## config.mk

```make
export PLATFORM = ihp-sg13g2
export DESIGN_NAME = clock_guard_sequencer_flat
export DESIGN_NICKNAME = d
export VERILOG_FILES = /design/src/rtl/clock_guard_if.sv /design/src/rtl/clock_guard_sequencer.sv /design/src/flat_wrapper.sv
export SDC_FILE = /design/constraint.sdc
export NUM_CORES = 1
export LEC_CHECK = 0
export ABC_AREA = 1
export BUFFER_PORTS_ARGS = -buffer_cell sg13g2_buf_4
export CORE_AREA = 18 18 163 166
export DETAILED_ROUTE_END_ITERATION = 8
export DIE_AREA = 0 0 181 184
export GPL_TIMING_DRIVEN = 0
export PLACE_DENSITY = 0.7
export SYNTH_ARGS = -nofsm -noshare
export SYNTH_HDL_FRONTEND = slang
export SYNTH_SLANG_ARGS = --single-unit
export TNS_END_PERCENT = 1
```

## constraint.sdc

```tcl
create_clock -name clk -period 0.9 [get_ports clk]
set_input_delay 0.045 -clock clk [delete_from_list [all_inputs] [get_ports clk]]
set_output_delay 0.045 -clock clk [all_outputs]
set_load 0.01 [all_outputs]
```

## src/rtl/clock_guard_if.sv

```systemverilog
// Bundle between the guard sequencer and its environment (the requester and the clock bank's
// compare/reset ports). The master side is the sequencer.
interface clock_guard_if #(
  parameter int MAX_TERMS = 4
);
  // Handshake: start is a one-shot request that is honoured only while busy=0 and otherwise
  // dropped (never queued); done is a one-cycle completion pulse and pass is valid from done
  // until the next accepted start; there is no backpressure on either side.
  logic                     start;
  logic [3:0]               num_terms;
  logic [16*MAX_TERMS-1:0]  guard_terms;
  logic [7:0]               reset_mask;

  logic                     cmp_val;
  logic                     cmp_lng;
  logic                     cmp_op;
  logic [1:0]               cmp_addr;
  logic [3:0]               cmp_imm_lo;
  logic [7:0]               cmp_imm_hi;

  logic                     en_clk_reset;
  logic [7:0]               clk_reset;
  logic                     hold;
  logic                     busy;
  logic                     done;
  logic                     pass;

  modport master (
    input  start, num_terms, guard_terms, reset_mask, cmp_val,
    output cmp_lng, cmp_op, cmp_addr, cmp_imm_lo, cmp_imm_hi,
    output en_clk_reset, clk_reset, hold, busy, done, pass
  );

  modport slave (
    output start, num_terms, guard_terms, reset_mask, cmp_val,
    input  cmp_lng, cmp_op, cmp_addr, cmp_imm_lo, cmp_imm_hi,
    input  en_clk_reset, clk_reset, hold, busy, done, pass
  );
endinterface

```

## src/rtl/clock_guard_sequencer.sv

```systemverilog
// Evaluates a latched guard one clock constraint per cycle against the clock bank's compare
// port, then fires a one-cycle clock-reset strobe when every term held.
module clock_guard_sequencer #(
  parameter int MAX_TERMS = 4
) (
  input  logic                clk,
  input  logic                reset,
  clock_guard_if.master       bus,
  output logic [1:0]          dbg_state
);

  typedef enum logic [1:0] {
    IDLE   = 2'd0,
    EVAL   = 2'd1,
    COMMIT = 2'd2,
    FINISH = 2'd3
  } state_e;

  localparam int         IDX_W   = (MAX_TERMS > 1) ? $clog2(MAX_TERMS) : 1;
  localparam logic [3:0] MAX_CNT = 4'(MAX_TERMS);

  state_e                     state_q, state_d;
  logic [MAX_TERMS-1:0][15:0] terms_q, terms_d;
  logic [3:0]                 count_q, count_d;
  logic [7:0]                 mask_q, mask_d;
  logic [IDX_W-1:0]           idx_q, idx_d;
  logic                       pass_q, pass_d;

  logic [3:0]                 clamped_count;
  logic [15:0]                cur_term;
  logic                       last_term;

  always_comb begin
    clamped_count = (bus.num_terms > MAX_CNT) ? MAX_CNT : bus.num_terms;
    cur_term      = terms_q[idx_q];
    last_term     = ({{(4-IDX_W){1'b0}}, idx_q} == (count_q - 4'd1));
  end

  // Next-state and latched-operand logic. cmp_val is only meaningful during EVAL.
  always_comb begin
    state_d = state_q;
    terms_d = terms_q;
    count_d = count_q;
    mask_d  = mask_q;
    idx_d   = idx_q;
    pass_d  = pass_q;
    case (state_q)
      IDLE: begin
        if (bus.start) begin
          terms_d = bus.guard_terms;
          count_d = clamped_count;
          mask_d  = bus.reset_mask;
          idx_d   = '0;
          pass_d  = 1'b0;
          state_d = (clamped_count != 4'd0) ? EVAL : COMMIT;
        end
      end
      EVAL: begin
        if (!bus.cmp_val) begin
          pass_d  = 1'b0;
          state_d = FINISH;
        end else if (last_term) begin
          state_d = COMMIT;
        end else begin
          idx_d = idx_q + IDX_W'(1);
        end
      end
      COMMIT: begin
        pass_d  = 1'b1;
        state_d = FINISH;
      end
      FINISH: begin
        state_d = IDLE;
      end
      default: begin
        state_d = IDLE;
      end
    endcase
  end

  // Outputs are decoded from the registered state so nothing leaks outside its own state.
  always_comb begin
    bus.cmp_lng      = 1'b0;
    bus.cmp_op       = 1'b0;
    bus.cmp_addr     = 2'd0;
    bus.cmp_imm_lo   = 4'd0;
    bus.cmp_imm_hi   = 8'd0;
    bus.en_clk_reset = 1'b0;
    bus.clk_reset    = 8'd0;
    bus.hold         = 1'b0;
    case (state_q)
      EVAL: begin
        {bus.cmp_lng, bus.cmp_op, bus.cmp_addr, bus.cmp_imm_lo, bus.cmp_imm_hi} = cur_term;
        bus.hold = 1'b1;
      end
      COMMIT: begin
        bus.en_clk_reset = 1'b1;
        bus.clk_reset    = mask_q;
        bus.hold         = 1'b1;
      end
      default: begin
        bus.hold = 1'b0;
      end
    endcase
    bus.busy  = (state_q != IDLE);
    bus.done  = (state_q == FINISH);
    bus.pass  = pass_q;
    dbg_state = state_q;
  end

  always_ff @(posedge clk) begin
    if (reset) begin
      state_q <= IDLE;
      terms_q <= '0;
      count_q <= 4'd0;
      mask_q  <= 8'd0;
      idx_q   <= '0;
      pass_q  <= 1'b0;
    end else begin
      state_q <= state_d;
      terms_q <= terms_d;
      count_q <= count_d;
      mask_q  <= mask_d;
      idx_q   <= idx_d;
      pass_q  <= pass_d;
    end
  end

endmodule

```

## src/flat_wrapper.sv

```systemverilog
// flat-port wrapper written by rule: the top's interface ports become plain ports
module clock_guard_sequencer_flat 
#(
  parameter int MAX_TERMS = 4
)
  (clk, reset, dbg_state, bus_start, bus_num_terms, bus_guard_terms, bus_reset_mask, bus_cmp_val, bus_cmp_lng, bus_cmp_op, bus_cmp_addr, bus_cmp_imm_lo, bus_cmp_imm_hi, bus_en_clk_reset, bus_clk_reset, bus_hold, bus_busy, bus_done, bus_pass);
  clock_guard_if #(.MAX_TERMS(MAX_TERMS)) bus_i ();
  input  logic clk;
  input  logic reset;
  output logic [1:0] dbg_state;
  input wire logic [$bits(bus_i.start)-1:0] bus_start;
  input wire logic [$bits(bus_i.num_terms)-1:0] bus_num_terms;
  input wire logic [$bits(bus_i.guard_terms)-1:0] bus_guard_terms;
  input wire logic [$bits(bus_i.reset_mask)-1:0] bus_reset_mask;
  input wire logic [$bits(bus_i.cmp_val)-1:0] bus_cmp_val;
  output wire logic [$bits(bus_i.cmp_lng)-1:0] bus_cmp_lng;
  output wire logic [$bits(bus_i.cmp_op)-1:0] bus_cmp_op;
  output wire logic [$bits(bus_i.cmp_addr)-1:0] bus_cmp_addr;
  output wire logic [$bits(bus_i.cmp_imm_lo)-1:0] bus_cmp_imm_lo;
  output wire logic [$bits(bus_i.cmp_imm_hi)-1:0] bus_cmp_imm_hi;
  output wire logic [$bits(bus_i.en_clk_reset)-1:0] bus_en_clk_reset;
  output wire logic [$bits(bus_i.clk_reset)-1:0] bus_clk_reset;
  output wire logic [$bits(bus_i.hold)-1:0] bus_hold;
  output wire logic [$bits(bus_i.busy)-1:0] bus_busy;
  output wire logic [$bits(bus_i.done)-1:0] bus_done;
  output wire logic [$bits(bus_i.pass)-1:0] bus_pass;
  assign bus_i.start = bus_start;
  assign bus_i.num_terms = bus_num_terms;
  assign bus_i.guard_terms = bus_guard_terms;
  assign bus_i.reset_mask = bus_reset_mask;
  assign bus_i.cmp_val = bus_cmp_val;
  assign bus_cmp_lng = bus_i.cmp_lng;
  assign bus_cmp_op = bus_i.cmp_op;
  assign bus_cmp_addr = bus_i.cmp_addr;
  assign bus_cmp_imm_lo = bus_i.cmp_imm_lo;
  assign bus_cmp_imm_hi = bus_i.cmp_imm_hi;
  assign bus_en_clk_reset = bus_i.en_clk_reset;
  assign bus_clk_reset = bus_i.clk_reset;
  assign bus_hold = bus_i.hold;
  assign bus_busy = bus_i.busy;
  assign bus_done = bus_i.done;
  assign bus_pass = bus_i.pass;
  clock_guard_sequencer #(.MAX_TERMS(MAX_TERMS)) u_core (.clk(clk), .reset(reset), .bus(bus_i), .dbg_state(dbg_state));
endmodule
```

==> load_flow_metrics.sql <==
INSERT INTO impl_metrics (metric_group, metric, value, unit) VALUES
('cts', 'tritoncts_num_sinks', '80', ''),
('sta', 'pins_over_their_fanout_limit', '1', ''),
('finish', 'post_route_cells_drive_above_1_share', '29.3', '%'),
('route', 'post_drt_wl_per_cell', '25.6', 'um'),
('worst_hold_path', 'class_of_the_tightest_hold_or_removal_check', 'primary input to register', ''),
('floorplan', 'initial_core_util', '34.9', '%'),
('sta', 'hold_ws', '0.0656', 'ns'),
('finish', 'area_used_by_multi_input_combinational_logic', '2730', 'sq um'),
('outcome', 'violated_checks', 'max-fanout violations, negative setup slack', ''),
('place', 'hpwlAfterDp', '15500', 'um'),
('floorplan', 'tapcell_count', '0', ''),
('critical_path', 'crit_chain', 'buf_8, buf_16, inv_16, buf_16, buf_16, a21oi_1, o21ai_1, a21oi_2, buf_4', ''),
('synthesis', 'yosys_warnings', '1', ''),
('place', 'gp_congestion', '0.568', ''),
('cts', 'clk-insertion-delay-late', '0.30', 'ns'),
('critical_path', 'criticalPathCategory', 'register to primary output', ''),
('global_route', 'grt_start_max_net_pins', '17', ''),
('critical_path', 'worstPathMaxFanout', '8', ''),
('cts', 'cts_buffer_depth', '2', ''),
('sta', 'layout_min_cycle_time', '1.23', 'ns'),
('critical_path', 'worst-endpoint-arrival', '1.18', 'ns'),
('cts', 'cts_inserted_buffers', '17', ''),
('sta', 'worst_slack', '-0.326', 'ns'),
('critical_path', 'cp_data_required_time', '0.85', 'ns'),
('cts', 'cts_tree', 'done', ''),
('critical_path', 'crit_slowest_cell', 'sg13g2_dfrbpq_2', ''),
('route', 'route.vias.total', '4284', ''),
('synthesis', 'yosysUniqueCellTypes', '21', ''),
('finish', 'utilization', '63.3', '%'),
('power_and_ir_drop', 'max-vdd-ir-drop', '0.0177', 'V'),
('synthesis', 'post_synth.cell_area_avg', '15.1', 'sq um'),
('cts', 'cts_root_buf', 'sg13g2_buf_8', ''),
('sta', 'grt_setup_unrepaired', 'yes', ''),
('cts', 'clkSlewWorstSetupHoldPaths', '0.03', 'ns'),
('global_route', 'grt_util_all_layers', '8.52', '%'),
('synthesis', 'synth_top_flop_cell', 'sg13g2_dfrbpq_1', ''),
('synthesis', 'sequential_share_of_the_synthesized_area', '54.1', '%'),
('route', 'totalWireLength', '21100', 'um'),
('sta', 'setup_viol', '102', ''),
('finish', 'design.final.nets', '894', ''),
('critical_path', 'critPathMostFrequentCell', 'sg13g2_buf_16', ''),
('floorplan', 'die_area', '33300', 'sq um'),
('floorplan', 'chip_height', '184', 'um'),
('synthesis', 'synthTopCellsByArea', 'sg13g2_dfrbpq_1, sg13g2_a21oi_1, sg13g2_o21ai_1', ''),
('synthesis', 'ys_seq_elements', '80', ''),
('global_route', 'use_metal3', '13.0', '%'),
('finish', 'antenna-diode-count', '0', ''),
('synthesis', 'synth.top_cells.by_count', 'sg13g2_a21oi_1, sg13g2_o21ai_1, sg13g2_dfrbpq_1, sg13g2_inv_1, sg13g2_buf_1', ''),
('synthesis', 'synthesis.area', '7250', 'sq um'),
('global_route', 'grt_pass1_vias', '4551', ''),
('sta', 'fmaxAchievable', '816', 'MHz'),
('synthesis', 'portion_of_synthesized_cell_area_occupied_by_the_leading_cell_type', '54.1', '%'),
('sta', 'final-max-slew-violation-count', '0', ''),
('global_route', 'grt_antenna_before_repair', '0', ''),
('synthesis', 'synth.most_common_cell', 'sg13g2_a21oi_1', ''),
('sta', 'slew-limit-headroom', '90.4', '%'),
('global_route', 'top_usage_layer', 'Metal2', ''),
('power_and_ir_drop', 'p_per_area', '890', 'nW/um^2'),
('sta', 'finalCritPeriodShare', '136', '%'),
('global_route', 'global_route_congestion_overflow_total', '0', ''),
('finish', 'layout-area-overhead-vs-synth', '81.2', '%'),
('finish', 'filler_cell_count', '988', ''),
('global_route', 'grt_use_metal4', '0.109', '%'),
('critical_path', 'setup.worst_path.end_class', 'primary output', ''),
('floorplan', 'dieWidth', '181', 'um'),
('critical_path', 'critPathLaunchType', 'register', ''),
('synthesis', 'postSynthCellCount', '481', ''),
('outcome', 'run_status', 'finished with violations', ''),
('critical_path', 'worst_path_largest_cell_delay', '0.20', 'ns'),
('floorplan', 'row_count', '38', ''),
('sta', 'worst_clock_skew', '0.00589', 'ns');
[critical path, delay by kind of cell, from the launching register on]
| kind | cells | cell delay [ns] |
|---|---|---|
| AOI/OAI and AO/OA | 3 | 0.27 |
| buffers and inverters | 6 | 0.43 |
| DFF | 1 | 0.20 |
[final timing paths]
kind,start,to,slack (ns),depth (start not counted)
worst max-delay path,u_core.idx_q[1]$_SDFFE_PP0P_,bus_cmp_imm_hi[5],-0.33,9
worst min-delay path,bus_start,u_core.dbg_state[1]$_SDFFE_PP0P_,0.07,5
worst max register to register,u_core.dbg_state[0]$_SDFFE_PP0P_,u_core.terms_q[27]$_SDFFE_PP0P_,-0.22,10
worst min register to register,u_core.terms_q[20]$_SDFFE_PP0P_,u_core.terms_q[20]$_SDFFE_PP0P_,0.30,2
[state kept, by name, summed over array words and instances (netlist names)]
| name | cells |
|---|---|
| u_core.bus.pass | 1 |
| u_core.count_q | 3 |
| u_core.dbg_state | 2 |
| u_core.idx_q | 2 |
| u_core.mask_q | 8 |
| u_core.terms_q | 64 |
[repair_timing]
| action | 4_1_cts | 5_1_grt |
|---|---|---|
| endpoints found under the hold margin | 77 | 0 |
| hold buffers | 78 | 0 |
| gates resized for setup | 146 | 39 |
| setup buffers | 10 | 2 |
| pin swaps | 14 | 13 |
| setup endpoints to repair | 105 | 104 |
[cells in the final DEF (no fill, tap or decap), types with 4 or more instances in the layout]
cell / count
sg13g2_dfrbpq_2: 4
sg13g2_nand2_1: 9
sg13g2_dfrbpq_1: 76
sg13g2_a21oi_1: 92
sg13g2_o21ai_1: 106
sg13g2_buf_2: 11
sg13g2_nor2_2: 11
sg13g2_nor2_1: 9
sg13g2_a21oi_2: 30
sg13g2_nand3_1: 5
sg13g2_tiehi: 80
sg13g2_buf_16: 27
sg13g2_inv_1: 76
sg13g2_buf_1: 38
sg13g2_buf_8: 38
sg13g2_dlygate4sd3_1: 78
sg13g2_buf_4: 110
sg13g2_inv_2: 6
[report_power, final]
| group | switching (mW) | internal [mW] | total (mW) |
|---|---|---|---|
| logic | 0.980 | 1.20 | 2.18 |
| clock network | 1.24 | 2.84 | 4.08 |
| registers | 0.110 | 5.32 | 5.43 |
[cells by family (layout without fill, tap and decap cells)]
logic type	Yosys count	in the layout	synth area share, %
other	1	80	0.100
AND/OR/NAND/NOR	46	46	5.16
flip-flops	80	80	54.1
AO/OA/AOI/OAI	231	231	29.0
XOR/XNOR	4	4	0.801
buffers and inverters	119	386	10.9
[metrics by stage]
step | cell area (sq um) | setup slack [ns] | std cells | TNS (ns)
detailed placement | 9680 | -0.549 | 706 | -36.22
global placement | 9410 | -0.206 | 669 | -10.15
finish | 13100 | -0.326 | 827 | -14.62
floorplan | 7830 | 0.00644 | 560 | 0
global route | 13100 | -0.392 | 827 | -21.86
CTS | 12800 | -0.341 | 825 | -15.55
[cell type report]
cell class                      count  area share, %
Clock buffer                       32           6.53
Timing Repair Buffer              236           30.0
Buffer                             34           4.35
Multi-Input combinational cell    281           20.8
Sequential cell                    80           29.9
Inverter                           84           4.01
Tie cell                           80           4.42
[per-layer routing]
metal	wire (um)	vias to the layer above	part of all wire [%]
Metal3	8890	91	42
Metal1	-	2270	-
Metal4	758	0	3.6
Metal5	0	-	0
Metal2	11500	1923	54
(Power assumes the default switching activity.)
